<file path="src/rtl/coin_acceptor_pkg.sv">
// Shared constants and types for the coin acceptor front end and its
// downstream consumers (vending FSM, scoreboards).
package coin_acceptor_pkg;

   localparam int DEFAULT_DEBOUNCE_CYCLES = 4;

   localparam int COIN5_VALUE  = 5;
   localparam int COIN10_VALUE = 10;

   typedef enum logic [1:0] {
      ISSUE_NONE,
      ISSUE_COIN5,
      ISSUE_COIN10,
      ISSUE_REJECT
   } issue_e;

endpackage

</file>
<file path="src/rtl/coin_acceptor_if.sv">
// Raw sensor inputs, accept enable and the clean coin pulses of the acceptor.
interface coin_acceptor_if;

   logic raw_coin5;
   logic raw_coin10;
   logic accept_en;
   logic coin5;
   logic coin10;
   logic coin_reject;

   modport master (
      output raw_coin5, raw_coin10, accept_en,
      input  coin5, coin10, coin_reject
   );

   modport slave (
      input  raw_coin5, raw_coin10, accept_en,
      output coin5, coin10, coin_reject
   );

endinterface

</file>
<file path="src/rtl/coin_debounce.sv">
// One coin slot channel: 2-flop synchronizer, stability counter and a
// rising-edge strobe on the debounced level.
module coin_debounce
   import coin_acceptor_pkg::*;
#(
   parameter int DEBOUNCE_CYCLES = DEFAULT_DEBOUNCE_CYCLES
) (
   input  logic clk,
   input  logic reset,
   input  logic raw,
   output logic rise
);

   localparam int CNT_W = $clog2(DEBOUNCE_CYCLES + 1);
   localparam logic [CNT_W-1:0] CNT_LAST = CNT_W'(DEBOUNCE_CYCLES - 1);

   logic             s1_q, s1_d;
   logic             s2_q, s2_d;
   logic             deb_q, deb_d;
   logic             deb_prev_q, deb_prev_d;
   logic [CNT_W-1:0] cnt_q, cnt_d;

   // Any sample agreeing with the current level restarts the stability count.
   always_comb begin
      s1_d       = raw;
      s2_d       = s1_q;
      deb_d      = deb_q;
      deb_prev_d = deb_q;
      cnt_d      = cnt_q;
      if (s2_q == deb_q) begin
         cnt_d = '0;
      end else if (cnt_q == CNT_LAST) begin
         deb_d = s2_q;
         cnt_d = '0;
      end else begin
         cnt_d = cnt_q + CNT_W'(1);
      end
   end

   // Debounced level resets high so a slot already held at reset release stays silent.
   always_ff @(posedge clk) begin
      if (reset) begin
         s1_q       <= 1'b0;
         s2_q       <= 1'b0;
         deb_q      <= 1'b1;
         deb_prev_q <= 1'b1;
         cnt_q      <= '0;
      end else begin
         s1_q       <= s1_d;
         s2_q       <= s2_d;
         deb_q      <= deb_d;
         deb_prev_q <= deb_prev_d;
         cnt_q      <= cnt_d;
      end
   end

   assign rise = deb_q & ~deb_prev_q;

endmodule

</file>
<file path="src/rtl/coin_acceptor.sv">
// Coin slot front end: debounces both slots, queues one pending coin per slot
// and issues at most one registered pulse per cycle, 10-unit coins first.
module coin_acceptor
   import coin_acceptor_pkg::*;
#(
   parameter int DEBOUNCE_CYCLES = DEFAULT_DEBOUNCE_CYCLES
) (
   input  logic            clk,
   input  logic            reset,
   coin_acceptor_if.slave  bus
);

   logic   rise5;
   logic   rise10;
   logic   pend5_q, pend5_d;
   logic   pend10_q, pend10_d;
   logic   coin5_q, coin5_d;
   logic   coin10_q, coin10_d;
   logic   coin_reject_q, coin_reject_d;
   logic   take5;
   logic   take10;
   issue_e issue;

   coin_debounce #(.DEBOUNCE_CYCLES(DEBOUNCE_CYCLES)) u_deb5 (
      .clk   (clk),
      .reset (reset),
      .raw   (bus.raw_coin5),
      .rise  (rise5)
   );

   coin_debounce #(.DEBOUNCE_CYCLES(DEBOUNCE_CYCLES)) u_deb10 (
      .clk   (clk),
      .reset (reset),
      .raw   (bus.raw_coin10),
      .rise  (rise10)
   );

   // A coin is issued or rejected in the same cycle its pending flag clears.
   always_comb begin
      take10 = pend10_q;
      take5  = pend5_q & ~pend10_q;
      issue  = ISSUE_NONE;
      if (take10 || take5) begin
         if (!bus.accept_en) begin
            issue = ISSUE_REJECT;
         end else if (take10) begin
            issue = ISSUE_COIN10;
         end else begin
            issue = ISSUE_COIN5;
         end
      end
      pend10_d      = (pend10_q & ~take10) | rise10;
      pend5_d       = (pend5_q & ~take5) | rise5;
      coin10_d      = (issue == ISSUE_COIN10);
      coin5_d       = (issue == ISSUE_COIN5);
      coin_reject_d = (issue == ISSUE_REJECT);
   end

   always_ff @(posedge clk) begin
      if (reset) begin
         pend5_q       <= 1'b0;
         pend10_q      <= 1'b0;
         coin5_q       <= 1'b0;
         coin10_q      <= 1'b0;
         coin_reject_q <= 1'b0;
      end else begin
         pend5_q       <= pend5_d;
         pend10_q      <= pend10_d;
         coin5_q       <= coin5_d;
         coin10_q      <= coin10_d;
         coin_reject_q <= coin_reject_d;
      end
   end

   assign bus.coin5       = coin5_q;
   assign bus.coin10      = coin10_q;
   assign bus.coin_reject = coin_reject_q;

endmodule

</file>
<file path="src/flat_wrapper.sv">
// flat-port wrapper written by rule: the top's interface ports become plain ports
module coin_acceptor_flat import coin_acceptor_pkg::*;
#(
   parameter int DEBOUNCE_CYCLES = DEFAULT_DEBOUNCE_CYCLES
)
  (clk, reset, bus_raw_coin5, bus_raw_coin10, bus_accept_en, bus_coin5, bus_coin10, bus_coin_reject);
  coin_acceptor_if bus_i ();
  input  logic clk;
  input  logic reset;
  input wire logic [$bits(bus_i.raw_coin5)-1:0] bus_raw_coin5;
  input wire logic [$bits(bus_i.raw_coin10)-1:0] bus_raw_coin10;
  input wire logic [$bits(bus_i.accept_en)-1:0] bus_accept_en;
  output wire logic [$bits(bus_i.coin5)-1:0] bus_coin5;
  output wire logic [$bits(bus_i.coin10)-1:0] bus_coin10;
  output wire logic [$bits(bus_i.coin_reject)-1:0] bus_coin_reject;
  assign bus_i.raw_coin5 = bus_raw_coin5;
  assign bus_i.raw_coin10 = bus_raw_coin10;
  assign bus_i.accept_en = bus_accept_en;
  assign bus_coin5 = bus_i.coin5;
  assign bus_coin10 = bus_i.coin10;
  assign bus_coin_reject = bus_i.coin_reject;
  coin_acceptor #(.DEBOUNCE_CYCLES(DEBOUNCE_CYCLES)) u_core (.clk(clk), .reset(reset), .bus(bus_i));
endmodule
</file>
<file path="config.mk">
export PLATFORM = asap7
export DESIGN_NAME = coin_acceptor_flat
export DESIGN_NICKNAME = d
export VERILOG_FILES = /design/src/rtl/coin_acceptor_pkg.sv /design/src/rtl/coin_acceptor_if.sv /design/src/rtl/coin_debounce.sv /design/src/rtl/coin_acceptor.sv /design/src/flat_wrapper.sv
export SDC_FILE = /design/constraint.sdc
export NUM_CORES = 1
export LEC_CHECK = 0
export ABC_AREA = 1
export BUFFER_PORTS_ARGS = -buffer_cell BUFx4_ASAP7_75t_R
export CAP_MARGIN = 20
export CORE_ASPECT_RATIO = 1.25
export CORE_MARGIN = 0.75
export CORE_UTILIZATION = 36
export CORNER = BC
export DETAILED_ROUTE_END_ITERATION = 8
export SLEW_MARGIN = 20
export SYNTH_ARGS = -nofsm -noshare
export SYNTH_HDL_FRONTEND = slang
export SYNTH_SLANG_ARGS = --single-unit
export TNS_END_PERCENT = 30
</file>
<file path="constraint.sdc">
# times in ps, capacitances in fF
create_clock -name clk -period 140 [get_ports clk]
set_clock_uncertainty 10 [all_clocks]
set_input_delay 14 -clock clk [delete_from_list [all_inputs] [get_ports clk]]
set_output_delay 14 -clock clk [all_outputs]
set_load 0.5 [all_outputs]
</file>
# Yosys cells after proc, flatten, opt, wreduce, memory -nomap -nowiden
# Index checks and enable logic that the tools add are counted.
[word_totals] in_bits=5 regBits=19 out_inout_bits=3 wordCells=43
[op_classes] muxes=3 bitwise_logic=11 eq_ne=7 n_addsub=2 n_reduce_logical=5
[op_table] operator="3-bit by 1-bit adder with 3-bit output, second input constant" n=2
[op_table] operator="3-bit by 2-bit equality test with 1-bit output, second input constant" n=2
[op_table] operator="2-bit 2-to-1 mux" n=3
[op_table] operator="1-bit inverter" n=6
[op_table] operator="3-bit OR reduction" n=2
[op_table] operator="1-bit bitwise AND" n=4
[op_table] operator="2-bit equality test, second input constant" n=2
[op_table] operator="2-bit AND reduction" n=2
[op_table] operator="1-bit equality test" n=2
[op_table] operator="2-bit by 1-bit equality test with 1-bit output, second input constant" n=1
[op_table] operator="1-bit logical OR" n=1
[op_table] operator="1-bit bitwise OR" n=1

# Depth between registers and ports, before layout
# Gate-level depths: netlist of run 1.
[depth] depth_word=5 depth_mapped=4 mapped_depth_nobuf=4

# By module
# A second synthesis of run 1 with hierarchy kept.
[unflattened] hier_cells=74 hier_area_um2=10.979
[by_module_without_submodules] module="coin_debounce" seq_area_each_um2=2.041 area_each_um2=4.082 cells_per_inst=27 instances=2
[by_module_without_submodules] module="coin_acceptor" seq_area_each_um2=1.458 area_each_um2=2.814 cells_per_inst=20 instances=1

# Worst setup path before layout of run 1
# Ideal clock, no wire load.
[synth_timing] kind="register -> register" start="reg u_core.u_deb5.deb_q (netlist: u_core.u_deb5.deb_prev_d)" end="reg u_core.u_deb5.cnt_q[0]" t_required_ps=114.8 path_buffers=0 path_slack_ps=18.5 period_less_slack_ps=121.5 t_arrival_ps=96.2 setup_ps=15.2 stages_incl_launch_ff=4 cell_sequence="DFFHQNx1 INVx1 NAND2x1 AND3x2"
[synth_between] elab_chain_len=2
[synth_rtl] element="start: declaration" line_no="coin_debounce.sv:19" rtl="logic deb_q, deb_d;"
[synth_rtl] element="start signal: assignment" line_no="coin_debounce.sv:45" rtl="deb_q <= 1'b1;"
[synth_rtl] element="start signal: assignment" line_no="coin_debounce.sv:51" rtl="deb_q <= deb_d;"
[synth_rtl] element="1-bit equality test" line_no="coin_debounce.sv:30" rtl="if (s2_q == deb_q) begin"
[synth_rtl] element="3-bit OR reduction (no line)"
[synth_rtl] element="end signal: assignment" line_no="coin_debounce.sv:53" rtl="cnt_q <= cnt_d;"
[synth_rtl] element="end: declaration" line_no="coin_debounce.sv:21" rtl="logic [CNT_W-1:0] cnt_q, cnt_d;"
# No other way between the ends.
# A chain may end at the register's enable or synchronous reset.

# Worst setup path after layout of run 1
[layout_timing] start="reg u_core.coin5_q (netlist: u_core.bus.coin5)" end="out bus_coin5"
[layout_lines] element="start: declaration" line_no="coin_acceptor.sv:17" rtl="logic coin5_q, coin5_d;"
[layout_lines] element="start signal: assignment" line_no="coin_acceptor.sv:69" rtl="coin5_q <= coin5_d;"
[layout_lines] element="end: declaration" line_no="flat_wrapper.sv:13" rtl="output wire logic [$bits(bus_i.coin5)-1:0] bus_coin5;"
# No word-level cell between the ends.

==> results of run 1 <==
-- area by class of cell --
class / count / share of cell area, %
clock buffer: 4 / 2.247
inverter: 11 / 3.933
sequential: 19 / 42.70
multi-input combinational: 36 / 30.34
timing repair buffer: 17 / 11.35
tap: 42 / 9.438
-- final timing paths --
check	to	startpoint
worst min-delay path	u_core.u_deb5.deb_prev_d$_SDFFE_PP1P_	reset
worst min register to register	u_core.u_deb10.s2_q$_SDFF_PP0_	u_core.u_deb10.s1_q$_SDFF_PP0_
worst max-delay path	bus_coin5	u_core.bus.coin5$_SDFF_PP0_
worst max register to register	u_core.u_deb5.deb_prev_d$_SDFFE_PP1P_	u_core.u_deb5.cnt_q[0]$_SDFF_PP0_
-- layer usage --
| layer | track usage (%) | up-vias |
|---|---|---|
| M1 | - | 248 |
| M2 | 7.843 | 280 |
| M3 | 7.205 | 11 |
| M4 | 1.564 | 6 |
| M5 | 2.180 | 0 |
| M6 | 0 | 0 |
| M7 | 0 | - |
-- where the power goes --
group          switching (mW)  internal, mW
Clock                  0.0611        0.0382
Combinational          0.0213        0.0232
Sequential            0.00758         0.214
Total                  0.0899         0.276
-- per-stage QoR --
stage | util [%] | std cells | total power, mW | hold WS [ps] | worst slack (ps)
6_report | 48.71 | 129 | 0.3659 | 1.977 | 20.86
5_1_grt | 48.71 | 129 | 0.3782 | 1.310 | 16.32
4_1_cts | 48.71 | 129 | 0.3688 | 1.520 | 19.91
3_5_place_dp | 45.43 | 117 | 0.2701 | 23.12 | 19.71
3_3_place_gp | 45.43 | 117 | 0.2695 | 23.02 | 21.53
2_1_floorplan | - | 67 | 0.2628 | 4.551 | 18.52
-- worst max-delay path: cells and delay by family, from the launching register on --
family	cells	cell delay [ps]
DFF	1	39
buffers and inverters	2	23
-- cell usage after synthesis (all sizes together) --
library cell  instances
AND4                  1
NAND2                 8
AOI22                 1
AOI21                 4
DFFHQN               19
AO21                  1
OA211                 1
NOR3                  5
AND2                  4
AND3                  4
NOR2                  5
INV                  11
OR2                   2
BUF                   1
-- cell families (layout without fill, tap and decap cells) --
| kind of cell | Yosys count | count (layout) | share of synthesized area, % |
|---|---|---|---|
| compound gates | 7 | 7 | 8.058 |
| buf+inv | 12 | 32 | 6.475 |
| flops | 19 | 19 | 54.68 |
| simple gates | 29 | 29 | 30.79 |
-- timing repair --
item / 4_1_cts / 5_1_grt
hold buffers: 8 / 0
hold endpoints to repair: 11 / 0
resized for setup: 0 / 0
setup buffers: 0 / 0
==> results.json, run 1 <==
{
  "status": "finished clean",
  "core_area_sq_um": 26.64,
  "syn_area_per_cell_sq_um": 0.1512,
  "dieArea_sq_um": 46.41,
  "syn_inst": 67,
  "yosysTopAreaCell": "DFFHQNx1",
  "regArea_sq_um": 5.540,
  "final_nets": 93,
  "clkSlewWorstSetupHoldPaths_ps": 23,
  "syn_to_final_growth_pct": 28.06,
  "initial_core_util_pct": 38.04,
  "cts_tree": "done",
  "synthTopCellsByArea": "DFFHQNx1, NOR3x1, AOI21x1",
  "htreeDepth": 1,
  "worstPathArrival_ps": 95,
  "antennaDiodeCount": 0,
  "synth.yosys.warnings": 1,
  "grt_pass1_wl_um": 218,
  "fin_setup_tns_ps": 0,
  "ir_worst_vdd_v": 0.008342,
  "io_buffers": 7,
  "grt_pass1_vias": 595,
  "crit_path_cell_trace": "INVx1 -> BUFx4",
  "rsz0062_at_grt": "false",
  "m2Wirelength_um": 49,
  "fin_crit_sh_pct": 85.10,
  "critPathLaunchType": "flip-flop",
  "rr_worst_depth": 3,
  "num_vias": 545,
  "crit_type": "reg -> out",
  "cts-root-buf": "BUFx2",
  "io_pins": 8,
  "cts.sinks": 19,
  "rows": 21,
  "fmax_mhz": 8393,
  "setup_viol": 0,
  "final_cell_mix": "DFFHQNx1, BUFx2, INVx1, BUFx4",
  "max_stage_delay_ps": 39,
  "die_width_um": 6.245,
  "hold_viol": 0,
  "drt-pass1-iter-count": 2,
  "grt_overflow_total": 0,
  "drtIter0Drc": 4,
  "finalMaxSlewViolations": 0,
  "wl_m4_um": 6,
  "max-slew-margin-rel_pct": 89.80,
  "numCtsBuffers": 3,
  "gp_congestion": 0.4604,
  "synth_nets": 72,
  "required_ps": 116,
  "multi_input_area_sq_um": 3.937,
  "reg_top3": "u_core.u_deb10.cnt_q: 3 flops, u_core.u_deb5.cnt_q: 3 flops",
  "clk_latency_ps": 33,
  "dp_hpwl_um": 85.20,
  "drv_cap": 0,
  "routed-wl-m3_um": 54,
  "reg2reg_setup_slack_ps": 24,
  "ys_seq_area_share_pct": 54.68,
  "hold_depth": 4,
  "syn_area_sq_um": 10.13,
  "power.density_nw_per_um2": 28200,
  "holdCritPathClass": "in -> reg",
  "grt_max_degree": 11,
  "drt_wl_total_um": 113,
  "drive_above_1_share_pct": 39.08,
  "fin_area_sq_um": 12.98,
  "postRouteAntennaNets": 0,
  "cp-end-kind": "output port",
  "path_max_fanout": 1,
  "wl_per_cell_um": 0.8760,
  "synth.distinct_cells": 17,
  "yosysTopAreaCellShare_pct": 54.68,
  "drc": 0,
  "clockBufferDepth": 2,
  "top_layer": "M5",
  "grt_usage_pct": 3.802,
  "final_common_cell": "DFFHQNx1",
  "crit_slowest_cell": "DFFHQNx1",
  "n_fill_cell": 143,
  "placed_area_sq_um": 12.10,
  "period_minus_slack_ps": 119.1,
  "viasPerCell": 4.225,
  "p_leak_nw": 7.316,
  "tightest_slew_ps": 32.64,
  "synth-seq-cells": 19,
  "chipHeight_um": 7.431
}
Power figures use the tool's default switching activity.
==> inputs of run 2 (changes only) <==
--- a/config.mk
+++ b/config.mk
@@ -8,11 +8,11 @@
 export ABC_AREA = 1
 export BUFFER_PORTS_ARGS = -buffer_cell BUFx4_ASAP7_75t_R
 export CAP_MARGIN = 20
-export CORE_ASPECT_RATIO = 1.25
 export CORE_MARGIN = 0.75
-export CORE_UTILIZATION = 36
+export CORE_UTILIZATION = 55
 export CORNER = BC
 export DETAILED_ROUTE_END_ITERATION = 8
+export PLACE_DENSITY = 0.77
 export SLEW_MARGIN = 20
 export SYNTH_ARGS = -nofsm -noshare
 export SYNTH_HDL_FRONTEND = slang
==> run 2 against run 1 <==
Against the previous run:
- setup slack got worse by 2.3 ps
- combinational power about the same
- fmax shrank 1.9%
- core utilization is 25 points higher
- first-iteration DRC count shrank 75%
- global-route usage up 1.8 points
- die area fell by 28%
- routed wire length increased by 4.4%
- clock-buffer cell count unchanged
- largest cell class unchanged
==> results.json, run 2 (synthesis results as in run 1) <==
{
  "status": "finished clean",
  "worstPathArrival_ps": 97,
  "fin_setup_tns_ps": 0,
  "path_max_fanout": 1,
  "finalCoreUtilization_pct": 74.01,
  "crit_slowest_cell": "DFFHQNx1",
  "crit_path_cell_trace": "INVx1 -> BUFx4",
  "wl_per_cell_um": 1.009,
  "required_ps": 116,
  "setup_viol": 0,
  "instances_no_fill": 117,
  "io_buffers": 7,
  "grt_pass1_vias": 614,
  "period_minus_slack_ps": 121.5,
  "drive_above_1_share_pct": 39.08,
  "drc": 0,
  "cts_setup_buffers": 0,
  "drt-pass1-iter-count": 2,
  "cts_hold_buf": 8,
  "final_common_cell": "DFFHQNx1",
  "hold_viol": 0,
  "initial_core_util_pct": 58.65,
  "postRouteAntennaNets": 0,
  "fmax_mhz": 8234,
  "die_width_um": 5.792,
  "crit_family": "flip-flops",
  "drv_cap": 0,
  "holdCritPathClass": "in -> reg",
  "setup_ws_ps": 18.55,
  "num_vias": 540,
  "rsz0062_at_grt": "false",
  "tightest_slew_ps": 33.00,
  "cp-end-kind": "output port",
  "dieArea_sq_um": 33.55,
  "placed_cells": 105,
  "final_nets": 93,
  "final_cell_mix": "DFFHQNx1, BUFx2, INVx1, BUFx4",
  "antennaDiodeCount": 0,
  "chipHeight_um": 5.792,
  "clockBufferDepth": 2,
  "grt_max_degree": 12,
  "htreeDepth": 1,
  "dp_hpwl_um": 85.10,
  "drt_wl_total_um": 118,
  "ctsResizeCount": 0,
  "cts_tree": "done",
  "reg_top3": "u_core.u_deb10.cnt_q: 3 flops, u_core.u_deb5.cnt_q: 3 flops",
  "clk_latency_ps": 34,
  "cts.sinks": 19,
  "numCtsBuffers": 3,
  "io_pins": 8,
  "finalMaxSlewViolations": 0,
  "grt_pass1_wl_um": 236,
  "core_area_sq_um": 17.28,
  "critPathBufInv": 2,
  "ir_worst_vdd_v": 0.007003,
  "max-slew-margin-rel_pct": 89.69,
  "gp_congestion": 0.4925,
  "drtIter0Drc": 1,
  "whs_ps": 1.092,
  "fin_crit_sh_pct": 86.75,
  "cts-root-buf": "BUFx2",
  "syn_to_final_growth_pct": 26.19,
  "p_leak_nw": 7.501,
  "dp_slack_ps": 19.44,
  "grt_overflow_total": 0,
  "clkSlewWorstSetupHoldPaths_ps": 26,
  "critPathLaunchType": "flip-flop",
  "rows": 15,
  "grt_usage_pct": 5.574,
  "max_stage_delay_ps": 39,
  "viasPerCell": 4.615,
  "power.density_nw_per_um2": 32000,
  "crit_type": "reg -> out"
}
==> run 2: path summary, 6_finish.rpt <==
kind | slack [ps] | cells after the start | end | start
min reg2reg | 22 | 1 | u_core.pend10_q$_SDFF_PP0_ | u_core.u_deb10.deb_prev_q$_SDFF_PP1_
min | 1 | 4 | u_core.u_deb5.deb_prev_d$_SDFFE_PP1P_ | reset
max | 19 | 2 | bus_coin10 | u_core.bus.coin10$_SDFF_PP0_
max reg2reg | 24 | 3 | u_core.u_deb5.deb_prev_d$_SDFFE_PP1P_ | u_core.u_deb5.cnt_q[0]$_SDFF_PP0_
==> run 2: through the flow <==
stage / cell area (sq um) / total power, mW
floorplan: 10.13 / 0.2628
global route: 12.79 / 0.4203
finish: 12.79 / 0.4091
CTS: 12.79 / 0.4095
global placement: 11.75 / 0.2695
detailed placement: 11.75 / 0.2700
==> run 2: report_power, final <==
group | switching (mW) | total (mW) | internal, mW | leakage [nW]
registers | 0.00759 | 0.222 | 0.215 | 2.94
clock network | 0.0654 | 0.143 | 0.0772 | 0.359
logic | 0.0211 | 0.0444 | 0.0232 | 4.20
total | 0.0941 | 0.409 | 0.315 | 7.50
==> run 2: metal layers <==
| layer | GRT usage (%) | routed length [um] | vias up | share of wire [%] |
|---|---|---|---|---|
| M2 | 11.43 | 50 | 277 | 42 |
| M7 | 0 | 0 | - | 0 |
| M4 | 2.015 | 7 | 4 | 5.9 |
| M5 | 2.756 | 3 | 0 | 2.5 |
| M3 | 11.14 | 57 | 11 | 48 |
| M6 | 0 | 0 | 0 | 0 |
| M1 | - | - | 248 | - |
==> run 2: final cells by class <==
type | count | area, sq um
well taps | 30 | 0.8748
multi-input cells | 36 | 3.937
clock buffers | 4 | 0.4520
inverters | 11 | 0.5103
fillers | 89 | 4.491
flip-flops and latches | 19 | 5.540
repair buffers | 17 | 1.473
==> run 2: worst min-delay path, cell delays in order <==
cell and delay, ps:
BUFx2 11, BUFx4 21, AOI21x1 7, NAND2x1 6
==> inputs of run 3 (changes only) <==
--- a/config.mk
+++ b/config.mk
@@ -12,7 +12,9 @@
 export CORE_UTILIZATION = 55
 export CORNER = BC
 export DETAILED_ROUTE_END_ITERATION = 8
+export MAX_ROUTING_LAYER = M5
 export PLACE_DENSITY = 0.77
+export REMOVE_ABC_BUFFERS = 1
 export SLEW_MARGIN = 20
 export SYNTH_ARGS = -nofsm -noshare
 export SYNTH_HDL_FRONTEND = slang
==> run 3 against run 2 <==
Against the previous run:
- first-iteration DRC count grew to 10 times the previous value
- die area is the same
- via count grew 3.5%
- clock-buffer cell count is the same
- highest routed layer unchanged
- largest cell class unchanged
- critical path depth is the same
- total power shrank 11%
- global-route usage grew 1.3 points
- critical path type unchanged
- combinational power is essentially flat
- sequential share of layout area grew 0.55 points
==> results.json, run 3 (synthesis results as in run 1) <==
{
  "htreeDepth": 1,
  "fmax_mhz": 8410,
  "num_vias": 559,
  "cts_tree": "done",
  "dp_hpwl_um": 83,
  "critPathBufInv": 2,
  "wl_m4_um": 6,
  "max-slew-margin-rel_pct": 89.80,
  "grt_pass1_vias": 596,
  "max_stage_delay_ps": 39,
  "ctsResizeCount": 0,
  "period_minus_slack_ps": 118.9,
  "initial_core_util_pct": 58.65,
  "crit_path_cell_trace": "INVx1 -> BUFx4",
  "fin_setup_tns_ps": 0,
  "grt_overflow_total": 0,
  "hold_viol": 0,
  "cts.sinks": 19,
  "cp-end-kind": "output port",
  "postRouteAntennaNets": 0,
  "dieArea_sq_um": 33.55,
  "antennaDiodeCount": 0,
  "m2Wirelength_um": 46,
  "wl_per_cell_um": 1.009,
  "reg2reg_setup_slack_ps": 24,
  "power.density_nw_per_um2": 28910,
  "required_ps": 116,
  "crit_type": "reg -> out",
  "drtIter0Drc": 10,
  "path_max_fanout": 1,
  "ir_worst_vdd_v": 0.007345,
  "routed-wl-m3_um": 63,
  "final_nets": 93,
  "tightest_slew_ps": 32.63,
  "io_buffers": 7,
  "core_area_sq_um": 17.28,
  "holdCritPathClass": "in -> reg",
  "cts-root-buf": "BUFx2",
  "setup_viol": 0,
  "startpoint": "u_core.bus.coin5$_SDFF_PP0_",
  "drive_above_1_share_pct": 39.08,
  "critical_path_cell_count": 2,
  "drt-pass1-iter-count": 2,
  "rows": 15,
  "finalMaxSlewViolations": 0,
  "grt_usage_pct": 6.863,
  "status": "finished clean",
  "crit_family": "flip-flops",
  "hold_depth": 4,
  "grt_pass1_wl_um": 228,
  "clockBufferDepth": 2,
  "p_total_mw": 0.3650,
  "gp_congestion": 0.4602,
  "drv_cap": 0,
  "p_leak_nw": 7.316,
  "die_width_um": 5.792,
  "clkSlewWorstSetupHoldPaths_ps": 23,
  "syn_to_final_growth_pct": 24.61,
  "final_cell_mix": "DFFHQNx1, BUFx2, INVx1, BUFx4",
  "rr_worst_depth": 3,
  "viasPerCell": 4.778,
  "r2r-start": "u_core.u_deb5.cnt_q[0]$_SDFF_PP0_",
  "crit_slowest_cell": "DFFHQNx1",
  "rsz0062_at_grt": "false",
  "fin_crit_sh_pct": 84.94,
  "clk_latency_ps": 32,
  "timing.rr.end": "u_core.u_deb5.deb_prev_d$_SDFFE_PP1P_",
  "chipHeight_um": 5.792,
  "worstPathArrival_ps": 95,
  "critPathLaunchType": "flip-flop",
  "reg_top3": "u_core.u_deb10.cnt_q: 3 flops, u_core.u_deb5.cnt_q: 3 flops",
  "worstSetupEndpoint": "bus_coin5",
  "final_common_cell": "DFFHQNx1",
  "grt_max_degree": 11,
  "numCtsBuffers": 3,
  "io_pins": 8,
  "drt_wl_total_um": 118,
  "drc": 0
}
## run 3: changes by cell type in the layout (fill, tap and decap cells not counted)
cell,delta
BUFx12,-1
BUFx2,+1
## run 3: metrics by stage
stage               area, sq um  setup WS, ps  utilization (%)  hold slack, ps  cells
global route              12.63         17.18            73.08           2.652    117
finish                    12.63         21.09            73.08           2.458    117
detailed placement        11.75         20.01            68.02           23.50    105
floorplan                 9.987         18.52                -         -0.7937     66
global placement          11.75         21.73            68.02           23.08    105
CTS                       12.63         19.45            73.08           1.891    117
## run 3: layer usage
layer	part of all wire [%]	track usage, %
M7	0	-
M3	53	11.34
M4	5.1	1.889
M6	0	-
M2	39	10.23
M5	1.7	2.100
## run 3: worst register-to-register path: stages (launching register included)
cell and delay (ps):
DFFHQNx1 50, NOR2x1 20, AO21x1 21, NAND2x1 9
## run 3: worst min-delay path by stage
stage                                    from                                     to  slack (ps)
6_report                                reset  u_core.u_deb5.deb_prev_d$_SDFFE_PP1P_           2
4_1_cts                                 reset  u_core.u_deb5.deb_prev_d$_SDFFE_PP1P_           2
2_1_floorplan                           reset         u_core.u_deb10.s2_q$_SDFF_PP0_        -0.8
3_3_place_gp    u_core.u_deb5.s1_q$_SDFF_PP0_          u_core.u_deb5.s2_q$_SDFF_PP0_          23
5_1_grt                                 reset  u_core.u_deb5.deb_prev_d$_SDFFE_PP1P_           3
3_5_place_dp   u_core.u_deb10.s1_q$_SDFF_PP0_         u_core.u_deb10.s2_q$_SDFF_PP0_          24
## run 3: report_power, final
group | leakage (nW) | internal [mW] | switching (mW) | total, mW
sequential | 2.94 | 0.214 | 0.00765 | 0.222
clock | 0.174 | 0.0383 | 0.0601 | 0.0984
combinational | 4.20 | 0.0232 | 0.0213 | 0.0445
total | 7.32 | 0.276 | 0.0890 | 0.365
## run 3: repair_timing
| action | CTS | global route |
|---|---|---|
| setup buffers | 0 | 0 |
| hold buffers | 8 | 0 |
| endpoints found under the hold margin | 11 | 0 |
## run 3: cell type report
cell class / count / area, sq um
sequential: 19 / 5.540
tap: 30 / 0.8748
fill: 90 / 4.651
inverter: 11 / 0.5103
timing repair buffer: 17 / 1.473
clock buffer: 4 / 0.2916
multi-input combinational: 36 / 3.937
